<file path="src/rtl/qracc_pkg.sv">
// Shared types and constants for the qracc bus initiator.
package qracc_pkg;

    localparam int QRACC_BUS_BYTES = 32 / 8;

    typedef enum logic [1:0] {
        IDLE,
        ISSUE,
        RESP,
        DONE
    } qracc_state_e;

endpackage

</file>
<file path="src/rtl/qracc_bus_initiator.sv">
// Burst initiator on the qracc data interface: one command becomes len single-word transfers.
// Optional stall counter port enabled by defining QRACC_BUS_INIT_PERF_EN.
module qracc_bus_initiator
    import qracc_pkg::*;
#(
    parameter int DATA_W = 32,
    parameter int ADDR_W = 32,
    parameter int LEN_W  = 16
) (
    input  logic                clk,
    input  logic                rst,
    input  logic                cmd_valid,
    output logic                cmd_ready,
    input  logic                cmd_write,
    input  logic [ADDR_W-1:0]   cmd_addr,
    input  logic [LEN_W-1:0]    cmd_len,
    input  logic                wr_valid,
    output logic                wr_ready,
    input  logic [DATA_W-1:0]   wr_data,
    output logic                rd_valid,
    input  logic                rd_ready,
    output logic [DATA_W-1:0]   rd_data,
    output logic                bus_req,
    input  logic                bus_gnt,
    output logic                bus_we,
    output logic [ADDR_W-1:0]   bus_addr,
    output logic [DATA_W-1:0]   bus_wdata,
    output logic [DATA_W/8-1:0] bus_be,
    input  logic                bus_rvalid,
    input  logic [DATA_W-1:0]   bus_rdata,
    output logic                busy,
    output logic                done
`ifdef QRACC_BUS_INIT_PERF_EN
    ,
    output logic [31:0]         perf_stall_cycles
`endif
);

    localparam int              BYTES     = DATA_W / 8;
    localparam logic [ADDR_W-1:0] ADDR_STEP = ADDR_W'(BYTES);

    qracc_state_e      state_q, state_d;
    logic [ADDR_W-1:0] addr_q, addr_d;
    logic [LEN_W-1:0]  remain_q, remain_d;
    logic              write_q, write_d;
    logic [DATA_W-1:0] rdata_q, rdata_d;
    logic              hold_q, hold_d;
    logic              word_done;

    always_ff @(posedge clk) begin
        if (rst) begin
            state_q  <= IDLE;
            addr_q   <= '0;
            remain_q <= '0;
            write_q  <= 1'b0;
            rdata_q  <= '0;
            hold_q   <= 1'b0;
        end else begin
            state_q  <= state_d;
            addr_q   <= addr_d;
            remain_q <= remain_d;
            write_q  <= write_d;
            rdata_q  <= rdata_d;
            hold_q   <= hold_d;
        end
    end

    always_comb begin
        state_d   = state_q;
        addr_d    = addr_q;
        remain_d  = remain_q;
        write_d   = write_q;
        rdata_d   = rdata_q;
        hold_d    = hold_q;
        cmd_ready = 1'b0;
        bus_req   = 1'b0;
        bus_we    = 1'b0;
        bus_wdata = '0;
        bus_be    = '0;
        wr_ready  = 1'b0;
        word_done = 1'b0;

        case (state_q)
            IDLE: begin
                cmd_ready = 1'b1;
                if (cmd_valid) begin
                    addr_d   = cmd_addr;
                    remain_d = cmd_len;
                    write_d  = cmd_write;
                    state_d  = (cmd_len == '0) ? DONE : ISSUE;
                end
            end
            ISSUE: begin
                bus_be = '1;
                if (write_q) begin
                    // Writes are posted: the grant itself retires the word.
                    bus_req   = wr_valid;
                    bus_we    = 1'b1;
                    bus_wdata = wr_data;
                    wr_ready  = bus_gnt;
                    word_done = wr_valid && bus_gnt;
                end else begin
                    bus_req = 1'b1;
                    if (bus_gnt) begin
                        state_d = RESP;
                    end
                end
            end
            RESP: begin
                if (!hold_q && bus_rvalid) begin
                    rdata_d = bus_rdata;
                    hold_d  = 1'b1;
                end
                if (hold_q && rd_ready) begin
                    hold_d    = 1'b0;
                    word_done = 1'b1;
                end
            end
            DONE: begin
                state_d = IDLE;
            end
            default: begin
                state_d = IDLE;
            end
        endcase

        if (word_done) begin
            addr_d   = addr_q + ADDR_STEP;
            remain_d = remain_q - LEN_W'(1);
            state_d  = (remain_q == LEN_W'(1)) ? DONE : ISSUE;
        end
    end

    assign bus_addr = addr_q;
    assign rd_valid = hold_q;
    assign rd_data  = rdata_q;
    assign busy     = (state_q != IDLE);
    assign done     = (state_q == DONE);

`ifdef QRACC_BUS_INIT_PERF_EN
    logic [31:0] stall_q;

    // Counts request cycles left ungranted; restarts with every new command.
    always_ff @(posedge clk) begin
        if (rst) begin
            stall_q <= '0;
        end else if (cmd_valid && cmd_ready) begin
            stall_q <= '0;
        end else if (bus_req && !bus_gnt && (stall_q != '1)) begin
            stall_q <= stall_q + 32'd1;
        end
    end

    assign perf_stall_cycles = stall_q;
`endif

endmodule

</file>
<file path="config.mk">
export PLATFORM = ihp-sg13g2
export DESIGN_NAME = qracc_bus_initiator
export DESIGN_NICKNAME = d
export VERILOG_FILES = /design/src/rtl/qracc_pkg.sv /design/src/rtl/qracc_bus_initiator.sv
export SDC_FILE = /design/constraint.sdc
export NUM_CORES = 1
export LEC_CHECK = 0
export BUFFER_PORTS_ARGS = -buffer_cell sg13g2_buf_2
export CAP_MARGIN = 25
export CORE_UTILIZATION = 35
export DETAILED_ROUTE_END_ITERATION = 8
export SYNTH_ARGS = -nofsm -noshare
export SYNTH_HDL_FRONTEND = slang
export SYNTH_SLANG_ARGS = --single-unit
</file>
<file path="constraint.sdc">
create_clock -name clk -period 1.3 [get_ports clk]
set_input_delay 0.13 -clock clk [delete_from_list [all_inputs] [get_ports clk]]
set_output_delay 0.13 -clock clk [all_outputs]
set_load 0.01 [all_outputs]
</file>
<file path="ihp-sg13g2_excerpts/config.mk">
# Some lines of ihp-sg13g2/config.mk
# A value set with ?= is a default, which the design's own settings replace.
export DONT_USE_CELLS += \
sg13g2_lgcp_1 \
sg13g2_sighold \
sg13g2_slgcp_1 \
sg13g2_dfrbp_2
export CORE_MARGIN ?= 17.5
export PLACE_DENSITY ?= 0.65
export MIN_ROUTING_LAYER    ?= Metal2
export MAX_ROUTING_LAYER    ?= Metal5
</file>
<file path="ihp-sg13g2_excerpts/tech.lef">
# Some lines of ihp-sg13g2/lef/sg13g2_tech.lef
LAYER Metal1
  TYPE ROUTING ;
  DIRECTION HORIZONTAL ;
  PITCH 0.42 ;
  WIDTH 0.16 ;
END Metal1
LAYER Metal2
  TYPE ROUTING ;
  DIRECTION VERTICAL ;
  PITCH 0.48 ;
  WIDTH 0.20 ;
END Metal2
LAYER Metal3
  TYPE ROUTING ;
  DIRECTION HORIZONTAL ;
  PITCH 0.42 ;
  WIDTH 0.20 ;
END Metal3
LAYER Metal4
  TYPE ROUTING ;
  DIRECTION VERTICAL ;
  PITCH 0.48 ;
  WIDTH 0.20 ;
END Metal4
LAYER Metal5
  TYPE ROUTING ;
  DIRECTION HORIZONTAL ;
  PITCH 0.42 ;
  WIDTH 0.20 ;
END Metal5
# Some lines of ihp-sg13g2/lef/sg13g2_stdcell.lef
SITE CoreSite
  CLASS CORE ;
  SIZE 0.48 BY 3.78 ;
END CoreSite
</file>
<file path="ihp-sg13g2_excerpts/setRC.tcl">
# Some lines of ihp-sg13g2/setRC.tcl
# kohm/um and pF/um, for estimates until the routed wires are extracted.
set_layer_rc -layer Metal2 -resistance 2.53519E-03 -capacitance 1.69121E-04
set_layer_rc -layer Metal3 -resistance 1.54329E-03 -capacitance 1.82832E-04
set_layer_rc -layer Metal4 -resistance 6.31424E-04 -capacitance 1.66454E-04
set_layer_rc -layer Metal5 -resistance 6.84051E-04 -capacitance 8.57431E-05
set_wire_rc -signal -resistance 2.07259E-03 -capacitance 1.73072E-04
set_wire_rc -clock -resistance 2.48603E-03 -capacitance 1.44812E-04
</file>
<file path="ihp-sg13g2_excerpts/cells.lib">
/* Excerpt of the cell library that the flow read, with its values unchanged. Cells: for some kinds
   of gate, the type with the most total area after synthesis of run 1. It also covers part of the
   worst setup path after layout of run 1. Some of that path's arcs have their delay table, in full.
   The other tables are samples, cut to their first index points. Other cells, attributes and tables
   are omitted. */
/* ihp-sg13g2/lib/sg13g2_stdcell_typ_1p20V_25C.lib */
library (sg13g2_stdcell_typ_1p20V_25C) {
  delay_model : table_lookup;
  capacitive_load_unit (1,pf);
  leakage_power_unit : "1pW";
  time_unit : "1ns";
  voltage_unit : "1V";
  nom_temperature : 25;
  nom_voltage : 1.2;
  operating_conditions (sg13g2_stdcell_typ_1p20V_25C) {
    process : 1;
    temperature : 25;
    voltage : 1.2;
  }
  lu_table_template (TIMING_DELAY_7x7ds1) {
    variable_1 : input_net_transition;
    variable_2 : total_output_net_capacitance;
  }
  power_lut_template (passive_POWER_7x1ds1) {
    variable_1 : input_transition_time;
  }
  cell (sg13g2_a21oi_1) {
    area : 9.072;
    cell_leakage_power : 114.477;
    pin (Y) {
      direction : "output";
      function : "!((A1*A2)+B1)";
    }
    pin (A1) {
      direction : "input";
      capacitance : 0.00301392;
    }
    pin (A2) {
      direction : "input";
      capacitance : 0.00304949;
    }
    pin (B1) {
      direction : "input";
      capacitance : 0.00287829;
    }
  }
  cell (sg13g2_and2_1) {
    area : 9.072;
    cell_leakage_power : 137.61;
    pin (X) {
      direction : "output";
      function : "(A*B)";
    }
    pin (A) {
      direction : "input";
      capacitance : 0.00254256;
    }
    pin (B) {
      direction : "input";
      capacitance : 0.00253612;
    }
  }
  cell (sg13g2_and2_2) {
    area : 10.8864;
    pin (X) {
      direction : "output";
      function : "(A*B)";
      timing () {
        related_pin : "A";
        timing_sense : positive_unate;
        timing_type : combinational;
        cell_rise (TIMING_DELAY_7x7ds1) {
          index_1 ("0.0186, 0.0966, 0.174, 0.3294, 0.6408, 1.263, 2.5074");
          index_2 ("0.001, 0.0468, 0.078, 0.1296, 0.216, 0.36, 0.6");
          values ( \
            "0.0820807, 0.159907, 0.203916, 0.275894, 0.395791, 0.595289, 0.927413", \
            "0.118442, 0.19711, 0.241118, 0.313148, 0.432952, 0.632504, 0.964502", \
            "0.144467, 0.225039, 0.269157, 0.341088, 0.460988, 0.660486, 0.993144", \
            "0.182449, 0.26686, 0.310517, 0.38244, 0.502466, 0.701372, 1.03367", \
            "0.23521, 0.328383, 0.37218, 0.443671, 0.562209, 0.760825, 1.09278", \
            "0.306442, 0.415833, 0.461847, 0.532135, 0.650169, 0.848118, 1.17892", \
            "0.401213, 0.535841, 0.585831, 0.658504, 0.77806, 0.974555, 1.30447" \
          );
        }
      }
    }
    pin (A) {
      direction : "input";
      capacitance : 0.00253864;
    }
    pin (B) {
      direction : "input";
      capacitance : 0.00255322;
    }
  }
  cell (sg13g2_buf_1) {
    area : 7.2576;
    cell_leakage_power : 110.317;
    pin (X) {
      direction : "output";
      function : "A";
    }
    pin (A) {
      direction : "input";
      capacitance : 0.00226339;
    }
  }
  cell (sg13g2_buf_8) {
    area : 23.5872;
    pin (X) {
      direction : "output";
      function : "A";
      timing () {
        related_pin : "A";
        timing_sense : positive_unate;
        timing_type : combinational;
        cell_rise (TIMING_DELAY_7x7ds1) {
          index_1 ("0.0186, 0.0966, 0.174, 0.3294, 0.6408, 1.263, 2.5074");
          index_2 ("0.001, 0.1872, 0.312, 0.5184, 0.864, 1.44, 2.4");
          values ( \
            "0.0558704, 0.128711, 0.172578, 0.244419, 0.365035, 0.565099, 0.898737", \
            "0.0936785, 0.167695, 0.211413, 0.283443, 0.403843, 0.604508, 0.938082", \
            "0.118276, 0.194256, 0.23788, 0.309986, 0.430223, 0.630608, 0.964049", \
            "0.153844, 0.234287, 0.277558, 0.348997, 0.468887, 0.668695, 1.00243", \
            "0.202884, 0.292883, 0.335451, 0.406911, 0.526009, 0.725633, 1.05896", \
            "0.269509, 0.377137, 0.419155, 0.489546, 0.608051, 0.806617, 1.13888", \
            "0.359444, 0.487487, 0.536873, 0.606497, 0.725066, 0.923544, 1.25452" \
          );
        }
      }
    }
    pin (A) {
      direction : "input";
      capacitance : 0.00856578;
    }
  }
  cell (sg13g2_dfrbpq_1) {
    area : 48.9888;
    cell_leakage_power : 510.516;
    pin (Q) {
      direction : "output";
      function : "IQ";
      timing () {
        related_pin : "CLK";
        timing_sense : non_unate;
        timing_type : rising_edge;
        cell_rise (TIMING_DELAY_7x7ds1) {
          index_1 ("0.0186, 0.0966, 0.174, 0.3294, 0.6408, 1.263, 2.5074");
          index_2 ("0.001, 0.0234, 0.039, 0.0648, 0.108, 0.18, 0.3");
          values ( \
            "0.156312, 0.221556, 0.264872, 0.336742, 0.456284, 0.655461, 0.98727", \
            "0.193883, 0.259702, 0.303134, 0.374646, 0.494267, 0.693571, 1.02603", \
            "0.219552, 0.28525, 0.328671, 0.400172, 0.519756, 0.718981, 1.05283", \
            "0.258003, 0.323679, 0.367198, 0.438686, 0.558207, 0.75734, 1.0894", \
            "0.313349, 0.378983, 0.422406, 0.494019, 0.613563, 0.812697, 1.14462", \
            "0.389671, 0.455303, 0.498808, 0.570266, 0.689911, 0.889149, 1.22102", \
            "0.492522, 0.55849, 0.601935, 0.673454, 0.793027, 0.992345, 1.32417" \
          );
        }
      }
    }
    pin (CLK) {
      direction : "input";
      capacitance : 0.00276968;
      internal_power () {
        rise_power (passive_POWER_7x1ds1) {
          index_1 ("0.0186, 0.0966, 0.174");
          values ( \
            "0.0110468, 0.0106605, 0.0106869" \
          );
        }
      }
    }
    pin (D) {
      direction : "input";
      capacitance : 0.00141962;
    }
    pin (RESET_B) {
      direction : "input";
      capacitance : 0.00508666;
    }
    ff (IQ,IQN) {
      clear : "RESET_B'";
      clocked_on : "CLK";
      next_state : "D";
    }
  }
  cell (sg13g2_nand2_1) {
    area : 7.2576;
    cell_leakage_power : 81.2456;
    pin (Y) {
      direction : "output";
      function : "!(A*B)";
    }
    pin (A) {
      direction : "input";
      capacitance : 0.00288593;
    }
    pin (B) {
      direction : "input";
      capacitance : 0.00297812;
    }
  }
}
</file>
# Use of the excerpt's cells after synthesis of run 1
[synth_cells_by_type]
columns = ["cell", "n", "total_area_um2"]
rows = [
  ["dfrbpq_1", 84, 4115.1],
  ["nand2_1", 103, 747.5],
  ["a21oi_1", 74, 671.3],
  ["and2_1", 70, 635.0],
  ["buf_1", 35, 254.0],
  ["buf_8", 2, 47.2],
  ["other types (28)", 231, 2528.6],
  ["total", 599, 8998.8],
]

# Worst setup path after layout of run 1, arc by arc
# Loads are pin plus wire capacitance. Wire resistance can move a delay away from a plain table lookup.
[layout_launch]
kind = "reg-to-output"
launch_clk_at_ns = 0.2964
[layout_path_arcs]
columns = ["cell", "pins", "edges", "wire_delay_in_ns", "input_transition_ns", "fanout", "load_pF", "arc_delay_ns", "out_arrival_ns"]
rows = [
  ["dfrbpq_1", "CLK->Q", "rise->rise", 0.0000, 0.0301, 2, 0.0076, 0.1810, 0.4774],
  ["nor2b_2", "B_N->Y", "rise->rise", 0.0001, 0.0409, 2, 0.0137, 0.1268, 0.6043],
  ["buf_8", "A->X", "rise->rise", 0.0001, 0.0759, 3, 0.0108, 0.0875, 0.6919],
  ["and2_2", "A->X", "rise->rise", 0.0001, 0.0217, 8, 0.0568, 0.1752, 0.8673],
  ["buf_2", "A->X", "rise->rise", 0.0006, 0.1260, 3, 0.0108, 0.1180, 0.9858],
  ["and2_1", "B->X", "rise->rise", 0.0001, 0.0370, 1, 0.0033, 0.0851, 1.0710],
  ["buf_2", "A->X", "rise->rise", 0.0000, 0.0280, 1, 0.0159, 0.0834, 1.1544],
]
[layout_capture]
arrival_ns = 1.1546
required_ns = 1.1700
slack_ns = 0.0154

==> results of run 1 <==
worst paths after layout:
kind                                  start  slack [ns]  depth (start not counted)          end
worst max register to register   state_q[0]        0.05                          9  remain_q[5]
worst max-delay path             state_q[0]        0.02                          6     wr_ready
worst min-delay path              cmd_write       0.009                          3      write_q
worst min register to register  rd_data[20]        0.29                          2  rd_data[20]
cell usage in the layout (no fill, tap or decap), types with 23 or more instances in the layout:
| cell type | count |
|---|---|
| sg13g2_buf_1 | 67 |
| sg13g2_a21oi_1 | 72 |
| sg13g2_and2_1 | 65 |
| sg13g2_dfrbpq_1 | 81 |
| sg13g2_nor3_1 | 23 |
| sg13g2_inv_1 | 23 |
| sg13g2_buf_2 | 249 |
| sg13g2_o21ai_1 | 27 |
| sg13g2_tiehi | 84 |
| sg13g2_dlygate4sd3_1 | 30 |
| sg13g2_nand2_1 | 101 |
| sg13g2_a221oi_1 | 26 |
sequential cells by signal, indices dropped and copies added, names as in the netlist:
name and flops:
bus_addr 32, rd_data 32, rd_valid 1, remain_q 16, state_q 2, write_q 1
final cells by class:
class | instances | area (µm²) | area share, %
clock inverter | 12 | 65.3 | 0.483
clock buffer | 17 | 749 | 5.54
multi-input combinational | 450 | 4360 | 32.2
timing repair buffer | 362 | 3560 | 26.3
tie | 84 | 610 | 4.51
sequential | 84 | 4120 | 30.5
inverter | 11 | 59.9 | 0.443
metrics by stage:
stage | setup TNS [ns] | utilization, % | hold slack [ns] | instances
after floorplan | 0 | - | 0.236 | 682
after global placement | 0 | 47.1 | 0.286 | 949
after detailed placement | 0 | 47.1 | 0.290 | 949
after CTS | -0.0800 | 52.3 | 0.000208 | 1008
after global routing | -1.66 | 53.3 | 0.0000748 | 1020
final | 0 | 53.3 | 0.00907 | 1020
cells by family (layout without fill, tap and decap cells):
logic type	count (synthesis)	count (layout)	synth area share [%]
compound gates	156	156	18.2
flops	84	84	45.7
buf+inv	64	402	6.21
xor+xnor	1	1	0.161
simple gates	287	287	28.4
mux	6	6	1.21
other cells	1	84	0.0807
worst max-delay path, stage by stage, from the launching register on:
cell             delay (ns)
sg13g2_dfrbpq_1        0.18
sg13g2_nor2b_2         0.13
sg13g2_buf_8           0.09
sg13g2_and2_2          0.18
sg13g2_buf_2           0.12
sg13g2_and2_1          0.09
sg13g2_buf_2           0.08
cell usage after synthesis, drive strengths merged:
cell,number
a21o,9
a21oi,77
a221oi,26
a22oi,17
and2,70
and3,9
and4,12
buf,53
dfrbpq,84
inv,11
mux2,6
nand2,103
nand2b,5
nand3,11
nand3b,1
nand4,11
nor2,19
nor2b,6
nor3,24
nor4,9
o21ai,27
or2,3
or3,1
or4,3
tiehi,1
xor2,1
layer usage:
metal   vias up  part of all wire (%)
Metal5        -                     0
Metal1     2934                     -
Metal4        0                   1.6
Metal3       74                    49
Metal2     2506                    49
power groups by stage:
stage | Combinational [mW] | Sequential (mW) | Clock, mW
3_3_place_gp | 0.895 | 3.84 | 0
2_1_floorplan | 0.439 | 3.85 | 0
4_1_cts | 0.963 | 3.81 | 2.78
5_1_grt | 1.09 | 3.83 | 2.88
6_report | 0.985 | 3.81 | 2.72
3_5_place_dp | 0.897 | 3.84 | 0
repair_timing:
item                                    CTS  global route
setup buffers                             0            12
gates cloned                              0             0
endpoints found under the setup margin   33            65
hold endpoints to repair                 30             0
hold buffers                             30             0
resized for setup                         7            43
pin swaps                                 1            34
==> results by stage, run 1 <==
Timing:
- The remaining max-slew budget at the tightest pin is 88.5%.
- The setup slack of the critical path after layout is 0.0153 ns.
- The slew at the pin closest to its max-slew limit is 0.289 ns.
- The final critical-path share of the clock period is 98.8%.
- After layout, the minimum clock period comes to 1.28 ns.
- The max-slew violation total from the final report came to 0.
- The max-fanout violation count was 1.
- The hold violation count in the final report is 0.
- Based on the critical path, the design can be clocked at up to 0.778 GHz.
- For the final database, setup skew stands at 0.00476 ns.
- Setup repair after global routing could not meet its margin everywhere.
- Setup violations remaining at the end of the flow were counted as 0.

Placement:
- The post-DP HPWL is 20500 µm.
- The final weighted congestion of routability-driven global placement is 0.621.
- The number of buffers added on ports is 226.
- The post-placement setup slack is 0.0730 ns.
- Once placement finished, the instance area stood at 0.0119 mm².

Logic synthesis:
- The number of register bits inferred by synthesis is 84.
- For this run, the number of Yosys warnings is 1.
- The fraction of post-synthesis cell area in the top cell type by area is 45.7%.
- The number of different library cells used by synthesis comes to 34.
- The combined area of all synthesized cells is 0.00900 mm².
- The leading area contributor after synthesis is sg13g2_dfrbpq_1.
- The sequential element share of the synthesized area is 45.7%.
- By area the synthesized netlist is led by sg13g2_dfrbpq_1 (46%), sg13g2_nand2_1 (8.3%), sg13g2_a21oi_1 (7.5%), sg13g2_and2_1 (7.1%), sg13g2_a221oi_1 (4.2%).
- The synthesized instance count is 599.
- The per-instance average area after synthesis is 15.0 µm².

Power and ir drop:
- The worst-case IR drop observed on VDD is 16.4 mV.
- For this design the ratio of total power to cell area is 556 mW/mm².
- The share of power burned in combinational logic is 13.1%.
- The clock network is responsible for 36.2% of the overall power.
- The total net switching power is 1.45 mW.
- The switching part of the total power is 19.3%.
- The leakage component of the power is 833 nW.
- Total power for the finished layout comes to 7.52 mW.
- The internal portion of the total power is 6.06 mW.
- Per report_power, the sequential group accounts for 50.7% of the total.

Detailed routing:
- For this run, design rule violations remaining after detail routing come to 0.
- After detailed routing, the total wire length is 25400 µm.
- For this block, the initial DRC count from the detailed router was 200.
- The number of iterations in the first detailed-routing pass is 4.
- Across all layers, the routed design uses 5514 vias.
- Once detail routing completed, the nets flagged for antenna violations numbered 0.
- Using the TritonRoute via totals, the vias-per-cell ratio works out to 5.41.
- The routed length on Metal3 is 12500 µm.
- After detailed routing, the Metal4 layer carries 399 µm of wire.
- The wire length per cell after detailed routing is 24.9 µm.
- The wire length on Metal2 is 12500 µm.

Finish:
- The post-layout net count is 1130.
- Relative to the synthesized area, the layout overhead comes to 50.2%.
- The area of all placed cells without fillers is 0.0135 mm².
- The fraction of layout instances using a drive strength above 1 is 30.0%.
- The count of filler cells inserted in the layout is 1450.
- The repair_antennas step left the layout with diodes totalling 0.

Floorplanning:
- The chip width is 195 µm.
- The placeable core area is 0.0254 mm².
- Pin placement for this block handled 227 I/O pins.
- The flow inserted 0 tap cells.
- The floorplan has 42 rows.
- For this configuration, the core starts out at a cell density of 35.5%.
- The die covers 0.0382 mm².
- The die height is 195 µm.

Run status:
- The checks that failed: max-fanout violations.
- The flow ran to the end, but the final reports show violations.

Global route:
- The overall fraction of global-route tracks in use is 8.73%.
- After global routing the overflow that remains totals 0.
- The global routing Metal3 resource utilization is 15.2%.
- The initial antenna violation count is 0.
- The via count of the first global-routing pass is 5670.
- The Metal4 track demand over resource in global routing is 0%.
- The layer flagged by global routing as most heavily used is Metal2.
- The largest net degree at the start of global routing is 17.
- The wire length of the first global-routing pass is 38500 µm.
- Global routing used 20.2% of the available Metal2 tracks.

Critical path:
- The type of origin of the critical path is a flip-flop.
- The worst setup path is captured at an output port.
- Of all nets on the critical path, the largest fanout is 8.
- For the worst setup path, the data required time is 1.17 ns.
- The arrival time at the worst endpoint is 1.15 ns.
- The critical path is of the flip-flop to output port type.

Clock tree:
- The TritonCTS clock tree is built.
- The clock net in this run drives a total of 84 sinks.
- The clock input transition at the sequential cells of the worst setup and hold paths is 0.03 ns.
- The root buffer cell chosen for the clock tree is sg13g2_buf_8.
- The clock tree buffer depth is 2.
- The clock tree synthesis step divided the H-tree into 4 levels.
- The number of buffers inserted during clock tree synthesis is 17.
- The clock reaches the later pin of the worst-skew pair after 0.30 ns.

Worst hold path:
- The worst min-delay path category is input port to flip-flop.

Flow run:
- Across the run, the number of max-cap violations was 0.
(Power assumes the default switching activity.)
==> inputs of run 2 (changes only) <==
Settings changed: CORE_MARGIN from default to 35.
Clock period 1.3 ns to 1.1 ns, I/O delays scaled along.
==> run 2 against run 1 <==
  * The flow finishes with violations (max-fanout violations, negative setup slack)
  * Wire length is 23% higher
  * Sequential power increased by 18%
  * Power rose by 22%
  * Die area grew 39%
  * Final cell count increased by 7.7%
  * Final area up 9.4%
  * Clock power grew 20%
  * First-iteration DRC count up 61%
  * Sequential share of layout area is 2.5 points lower
  * Non-clock buffer count up 76
  * Critical path depth is 2 higher
==> results by stage, run 2 (synthesis results as in run 1) <==
Clock tree:
- The clock input transition at the sequential cells of the worst setup and hold paths is 0.03 ns (about the same).
- The clock tree buffer depth came to 2 (unchanged).
- The buffer cell driving the clock tree root is sg13g2_buf_8.
- The number of clock sinks seen by CTS was 84 (unchanged).
- The depth of the CTS H-tree came to 4 (unchanged).
- TritonCTS built the clock tree.
- The clock network latency to the later pin of the worst-skew pair is 0.30 ns (about the same).
- The number of buffers inserted during clock tree synthesis is 17 (unchanged).

Placement:
- The number of buffers added on ports is 226 (unchanged).
- The post-placement setup slack is -0.127 ns (-0.200 ns).
- The post-DP HPWL is 25300 µm (+23%).
- The number of placed instances, taps included is 1003 (+5.7%).
- The final weighted congestion of routability-driven global placement is 0.628 (+1.0%).

Finish:
- The most common library cell in the layout ignoring fill and taps is sg13g2_buf_2.
- The area overhead of the layout relative to synthesis is 64.4%.
- The fraction of layout instances using a drive strength above 1 is 32.9% (+2.9 points).
- The count of filler cells inserted in the layout was 1340 (-7.6%).
- The top cell types in the final layout, fill and taps aside, are sg13g2_buf_2 (246), sg13g2_buf_1 (109), sg13g2_nand2_1 (96).
- The post-layout net count is 1206 (+6.7%).
- The total area of sequential cells came to 0.00413 mm² (+0.31%).
- The number of cells in the finished layout apart from fillers came to 1099 (+7.7%).
- The total inserted antenna cells is 0 (unchanged).
- The area of the multi-input gates is 0.00447 mm² (+2.5%).

Timing:
- The worst clock skew is 0.00700 ns (+0.00224 ns).
- Setup repair after global routing could not meet its margin everywhere.
- The remaining max-slew budget at the tightest pin was 88.2% (-0.29 points).
- The max-slew violation total from the final report is 0 (unchanged).
- The max-fanout violation count is 1 (unchanged).
- The setup slack of the critical path after layout is -0.232 ns (-0.248 ns).
- The setup TNS after final layout is -11.15 ns (-11.15 ns).
- The slew at the pin closest to its max-slew limit is 0.296 ns (+0.00716 ns).
- The final critical-path required period is 1.33 ns.
- The hold violation count in the final report is 0 (unchanged).
- The number of setup violations in the final report is 84 (+84).
- The worst-case hold slack was 0.0390 ns (+0.0299 ns).
- In the finished design, the share of the clock period the worst path needs comes to 121%.
- Static timing analysis puts the maximum clock frequency at 0.750 GHz.

Power and ir drop:
- The overall power is 9.20 mW (+22%).
- The power per standard cell area came to 622 mW/mm² (+12%).
- The leakage component of the power is 742 nW (-11%).
- The peak supply drop is 18.4 mV (+13%).

Floorplanning:
- The floorplan row count is 41 (-2.4%).
- The boundary pin count came to 227 (unchanged).
- The area of the die is 0.0531 mm² (+39%).
- The effective utilization at floorplan was 36.3% (+0.86 points).
- The tap cell count was 0 (unchanged).
- The chip width is 230 µm (+18%).
- The die height is 230 µm (+18%).
- The placeable core area came to 0.0248 mm² (-2.4%).

Detailed routing:
- The total length of routed Metal4 wires was 987 µm (+150%).
- The remaining antenna violation count is 0 (unchanged).
- The DRC marker count from the first detailed-route iteration is 321 (+61%).
- The detailed-route DRC error count is 0 (unchanged).
- The wire length on Metal2 is 15200 µm (+21%).
- The number of iterations in the first detailed-routing pass is 5 (+1).
- The highest metal layer used by the detailed router is Metal5.
- The final wirelength came to 31200 µm (+23%).
- The total via count in the routed design is 5947 (+7.9%).
- The average via count per standard cell is 5.41 (about the same).
- The routed length on Metal3 came to 14900 µm (+19%).
- The wire length per cell after detailed routing is 28.4 µm (+14%).

Run status:
- The final reports fail on max-fanout violations, negative setup slack.
- The flow ran to the end, but the final reports show violations.

Global route:
- The largest net degree at the start of global routing is 17 (unchanged).
- The overall fraction of global-route tracks in use was 7.43% (-1.3 points).
- The aggregate global routing overflow is 0 (unchanged).
- The wire length of the first global-routing pass is 43400 µm (+13%).
- The initial antenna violation count came to 0 (unchanged).
- The via count of the first global-routing pass was 5932 (+4.6%).

Critical path:
- Traced cell by cell, the critical path runs through nor2b_2 > buf_2 > buf_8 > and2_2 > buf_8 > buf_8 > and2_1 > buf_2.
- The category of cells accounting for the largest share of critical-path delay is buffers and inverters.
- The biggest fanout along the worst timing path came to 8 (unchanged).
- The cell at the slowest stage of the critical path is sg13g2_dfrbpq_2.
- The nature of the critical path endpoint is an output port.
- The largest stage delay on the critical path was 0.19 ns (about the same).
- The arrival time at the worst endpoint came to 1.22 ns (+0.07 ns).
- The worst path required time is 0.99 ns (-0.18 ns).
- The buffer and inverter count on the worst path is 5 (+2).
- STA classifies the critical path startpoint as a flip-flop.
- The cell repeated most along the worst path is sg13g2_buf_8.
- The critical path is of the flip-flop to output port type.

Worst hold path:
- In this run the worst hold path is classified as input port to flip-flop.

Flow run:
- The number of max-capacitance violations reported was 0 (unchanged).
## run 2: changes by cell type in the layout (fill, tap and decap cells not counted), moves of 5 or more
cell,before,now
sg13g2_buf_1,67,109
sg13g2_buf_8,11,39
sg13g2_dfrbpq_1,81,74
sg13g2_dfrbpq_2,3,10
sg13g2_a21oi_1,72,66
sg13g2_a21oi_2,5,11
sg13g2_dlygate4sd3_1,30,36
sg13g2_buf_4,6,11
sg13g2_nand2_1,101,96
sg13g2_nand2_2,2,7
## run 2: path summary, 6_finish.rpt
check	cells past startpoint	to	slack, ns	startpoint
min reg2reg	2	bus_addr[1]	0.30	bus_addr[1]
min	3	bus_addr[21]	0.04	cmd_addr[21]
max reg2reg	7	bus_addr[14]	-0.15	bus_addr[9]
max	8	bus_wdata[8]	-0.23	state_q[0]
## run 2: power breakdown
group,internal [mW],switching [mW]
Sequential,4.41,0.0843
Clock,2.24,1.03
Combinational,0.737,0.700
Total,7.38,1.82
## run 2: area by class of cell
class,count,area share (%)
Timing Repair Buffer,438,31.7
Multi-Input combinational cell,450,30.2
Sequential cell,84,27.9
Clock buffer,20,5.21
Tie cell,84,4.12
Clock inverter,12,0.442
Inverter,11,0.405
## run 2: routing by layer
metal	GRT usage [%]	up-vias
Metal1	-	3098
Metal2	17.3	2680
Metal3	12.7	165
Metal4	0.222	4
Metal5	0	-
## run 2: timing repair
item	in CTS	in global routing
gates cloned	0	0
gates resized for setup	56	40
setup buffers	21	16
pin swaps	64	30
hold buffers	36	0
endpoints found under the setup margin	97	118
endpoints found under the hold margin	36	0
## run 2: metrics by stage
| step | util (%) | area (µm²) |
|---|---|---|
| 2_1_floorplan | - | 9730 |
| 3_3_place_gp | 50.8 | 12600 |
| 3_5_place_dp | 50.8 | 12600 |
| 4_1_cts | 58.6 | 14500 |
| 5_1_grt | 59.7 | 14800 |
| 6_report | 59.7 | 14800 |
## run 2: worst register-to-register path, delay by kind of cell, from the launching register on
family                 cells  stage delay (ns)
AOI/OAI and AO/OA          2             0.28
buffers and inverters      2             0.20
DFF                        1             0.19
and+or+nand+nor            3             0.44
==> inputs of run 3 (changes only) <==
Settings changed: ABC_AREA from default to 1.
==> run 3 against run 2 <==
  * The run still ends with max-fanout violations, negative setup slack unresolved
  * Final cell count up 2.5%
  * Register-to-register slack worse by 0.66 ns
  * Die area down 3.3%
  * Setup slack worse by 0.58 ns
  * Critical path type is now flip-flop to flip-flop
  * Highest routed layer is now Metal4
==> results by stage, run 3 <==
Detailed routing:
- The final wirelength was 31200 µm (about the same).
- The remaining antenna violation count is 0 (unchanged).
- The detailed-route DRC error count is 0 (unchanged).
- The wire length per cell after detailed routing is 27.7 µm (-2.3%).
- The total via count in the routed design is 5733 (-3.6%).
- The number of iterations in the first detailed-routing pass is 5 (unchanged).
- The average via count per standard cell is 5.09 (-5.9%).
- The DRC marker count from the first detailed-route iteration is 268 (-17%).

Clock tree:
- The number of clock sinks seen by CTS is 84 (unchanged).
- The depth of the CTS H-tree is 4 (unchanged).
- The clock network latency to the later pin of the worst-skew pair is 0.30 ns (about the same).
- The clock input transition at the sequential cells of the worst setup and hold paths is 0.03 ns (about the same).
- The number of buffers inserted during clock tree synthesis is 17 (unchanged).
- The tree is rooted in a sg13g2_buf_8.
- The clock tree buffer depth is 2 (unchanged).
- TritonCTS built the clock tree.

Critical path:
- The critical path is of the flip-flop to flip-flop type.
- The worst setup path is launched from a flip-flop.
- The kind of cell with the highest combined delay along the critical path is simple AND/OR/NAND/NOR gates.
- The slowest stage of the critical path belongs to the cell sg13g2_dfrbpq_2.
- The buffer and inverter count on the worst path is 10 (+5).
- The nature of the critical path endpoint is a flip-flop.
- The biggest fanout along the worst timing path is 3 (-5).
- The largest stage delay on the critical path came to 0.19 ns (about the same).
- The cell repeated most along the worst path is sg13g2_inv_2.
- The worst path required time is 1.27 ns (+0.28 ns).
- The arrival time at the worst endpoint is 2.08 ns (+0.86 ns).
- The signal on the critical path passes through nor2_2 > inv_2 > nor2_2 > inv_2 > nor2_2 > inv_2 > nor2_2 > inv_2 > nor3_2 > inv_2 > nor2_2 > inv_2 > nor2_2 > inv_2 > nor2_2 > inv_2 > nor3_2 > nor2b_2 > inv_2 > nor2_2 > inv_2 > nor3_2 > a22oi_1 > a21oi_1.

Flow run:
- The number of max-capacitance violations reported is 0 (unchanged).

Power and ir drop:
- The leakage component of the power is 666 nW (-10%).
- The overall power is 10.3 mW (+12%).
- The power per standard cell area is 691 mW/mm² (+11%).
- The peak supply drop is 10.7 mV (-42%).

Logic synthesis:
- The yosys synthesis warning count is 1 (unchanged).
- The per-instance average area after synthesis was 14.2 µm² (-5.6%).
- The leading area contributor after synthesis is sg13g2_dfrbpq_1.
- The xor-xnor portion of the synthesized cell area is 1.52% (+1.4 points).
- The post-synthesis mux area share is 0% (-1.2 points).
- By area the synthesized netlist is led by sg13g2_dfrbpq_1 (48%), sg13g2_a21oi_1 (9.5%), sg13g2_o21ai_1 (7.8%), sg13g2_inv_1 (5.0%), sg13g2_nand2_1 (4.8%).
- The largest family of logic cells by synthesized area is compound AO/OA/AOI/OAI gates.
- In the synthesized netlist, the cells that appear most often are sg13g2_a21oi_1 (90), sg13g2_dfrbpq_1 (84), sg13g2_inv_1 (79).
- The number of distinct library cells after synthesis is 26 (-24%).
- The leading cell type by number of instances after synthesis is sg13g2_a21oi_1.
- The sequential element share of the synthesized area was 48.0% (+2.3 points).
- The fraction of post-synthesis cell area in the top cell type by area is 48.0% (+2.3 points).
- The post-synthesis compound-gate area fraction was 22.6% (+4.4 points).
- The combined area of all synthesized cells was 0.00857 mm² (-4.8%).
- The simple logic cell fraction of the synthesized area came to 18.9% (-9.6 points).
- For this run, the leading register cell type out of synthesis is sg13g2_dfrbpq_1.
- The synthesized instance count was 604 (+0.83%).
- The number of register bits inferred by synthesis is 84 (unchanged).

Timing:
- The worst-case hold slack is 0.0102 ns (-0.0288 ns).
- Setup repair after global routing could not meet its margin everywhere.
- The max-fanout violation count was 1 (unchanged).
- The slew at the pin closest to its max-slew limit came to 0.211 ns (-0.0850 ns).
- The number of setup violations in the final report came to 80 (-4.8%).
- The maximum clock rate was 0.523 GHz (-30%).
- The setup slack of the critical path after layout is -0.813 ns (-0.580 ns).
- The remaining max-slew budget at the tightest pin is 91.6% (+3.4 points).
- The hold violation count in the final report came to 0 (unchanged).
- The final critical-path required period is 1.91 ns (+0.580 ns).
- The max-slew violation total from the final report is 0 (unchanged).
- The worst clock skew is 0.00700 ns (-0.00000710 ns).
- The setup TNS after final layout is -22.08 ns (-10.93 ns).
- The final critical-path share of the clock period is 174% (+53 points).

Finish:
- The library cell used most frequently in the layout, excluding fill and tap cells, is sg13g2_buf_2.
- Relative to the synthesized area, the layout overhead comes to 74.4%.
- The post-layout net count is 1233 (+2.2%).
- Leaving out fill and tap cells, the most frequent cells in the layout are sg13g2_buf_2 (242), sg13g2_buf_1 (136), sg13g2_tiehi (84).
- The area of all placed cells without fillers is 0.0149 mm² (+1.0%).
- The number of cells in the finished layout apart from fillers was 1126 (+2.5%).
- The total inserted antenna cells is 0 (unchanged).
- The count of filler cells inserted in the layout came to 1223 (-8.7%).
- The fraction of layout instances using a drive strength above 1 was 37.1% (+4.2 points).

Run status:
- The run finished, with violations left.
- The checks that failed: max-fanout violations, negative setup slack.

Worst hold path:
- The worst min-delay path category is input port to flip-flop.

Placement:
- The number of buffers added on ports was 226 (unchanged).
- The number of placed instances, taps included is 1026 (+2.3%).
- The final weighted congestion of routability-driven global placement is 0.614 (-2.2%).
- The post-DP HPWL is 24100 µm (-4.9%).
- The cell area after placement is 0.0126 mm² (+0.42%).

Floorplanning:
- The tap cell count is 0 (unchanged).
- The effective utilization at floorplan is 36.3% (about the same).
- The chip width is 226 µm (-1.7%).
- The boundary pin count is 227 (unchanged).
- The floorplan row count is 40 (-2.4%).
- The area of the die is 0.0513 mm² (-3.3%).
- The placeable core area is 0.0236 mm² (-4.8%).
- The die height was 226 µm (-1.7%).

Global route:
- The aggregate global routing overflow is 0 (unchanged).
- The initial antenna violation count came to 0 (unchanged).
- The overall fraction of global-route tracks in use is 7.76% (+0.33 points).
- The largest net degree at the start of global routing is 17 (unchanged).
- The wire length of the first global-routing pass is 44100 µm (+1.6%).
- The via count of the first global-routing pass is 5922 (-0.17%).
-- run 3: cell families after synthesis --
| logic type | count (synthesis) |
|---|---|
| DFF | 84 |
| xor gates and xnor gates | 9 |
| other | 1 |
| AOI/OAI and AO/OA | 200 |
| and+or+nand+nor | 187 |
| buffers and inverters | 123 |
-- run 3: worst reg2reg max path, delay by kind of cell (launching register included) --
kind,cells,stage delay [ns]
AO/OA/AOI/OAI,2,0.17
AND/OR/NAND/NOR,12,1.02
buffers and inverters,10,0.43
flip-flops,1,0.19
-- run 3: worst paths after layout --
check	slack (ns)	cells past startpoint	endpoint	startpoint
worst min register to register	0.28	2	rd_data[16]	rd_data[16]
worst max-delay path	-0.81	24	remain_q[15]	remain_q[1]
worst min-delay path	0.01	3	bus_addr[6]	cmd_addr[6]
worst max register to register	-0.81	24	remain_q[15]	remain_q[1]
-- run 3: area by class of cell --
cell class / instances / area [µm²] / share of cell area, %
clock buffers: 20 / 771 / 5.16
flip-flops and latches: 84 / 4130 / 27.6
clock inverters: 12 / 65.3 / 0.437
repair buffers: 451 / 4900 / 32.7
multi-input cells: 396 / 3980 / 26.6
tie cells: 84 / 610 / 4.08
inverters: 79 / 499 / 3.34
-- run 3: power breakdown --
part	total, mW	switching [mW]	internal, mW
clock network	3.29	1.05	2.24
registers	4.70	0.126	4.58
logic	2.34	1.14	1.19
total	10.3	2.32	8.01
-- run 3: metal layers --
metal	wire length [µm]	part of all wire, %	up-vias	track usage, %
Metal1	-	-	3038	-
Metal5	0	0	-	0
Metal4	772	2.5	0	0.184
Metal2	15100	48	2581	17.4
Metal3	15300	49	114	13.8
-- run 3: what timing repair did --
action,in CTS,in global routing
setup buffers,115,21
pin swaps,32,36
resized for setup,58,64
hold buffers,22,1
endpoints found under the setup margin,85,112
hold endpoints to repair,22,1
-- run 3: through the flow --
stage | setup slack (ns) | util (%)
3_3_place_gp | -0.659 | 53.6
3_5_place_dp | -0.751 | 53.6
5_1_grt | -0.970 | 63.4
6_report | -0.813 | 63.4
4_1_cts | -0.729 | 62.9
2_1_floorplan | -1.07 | -
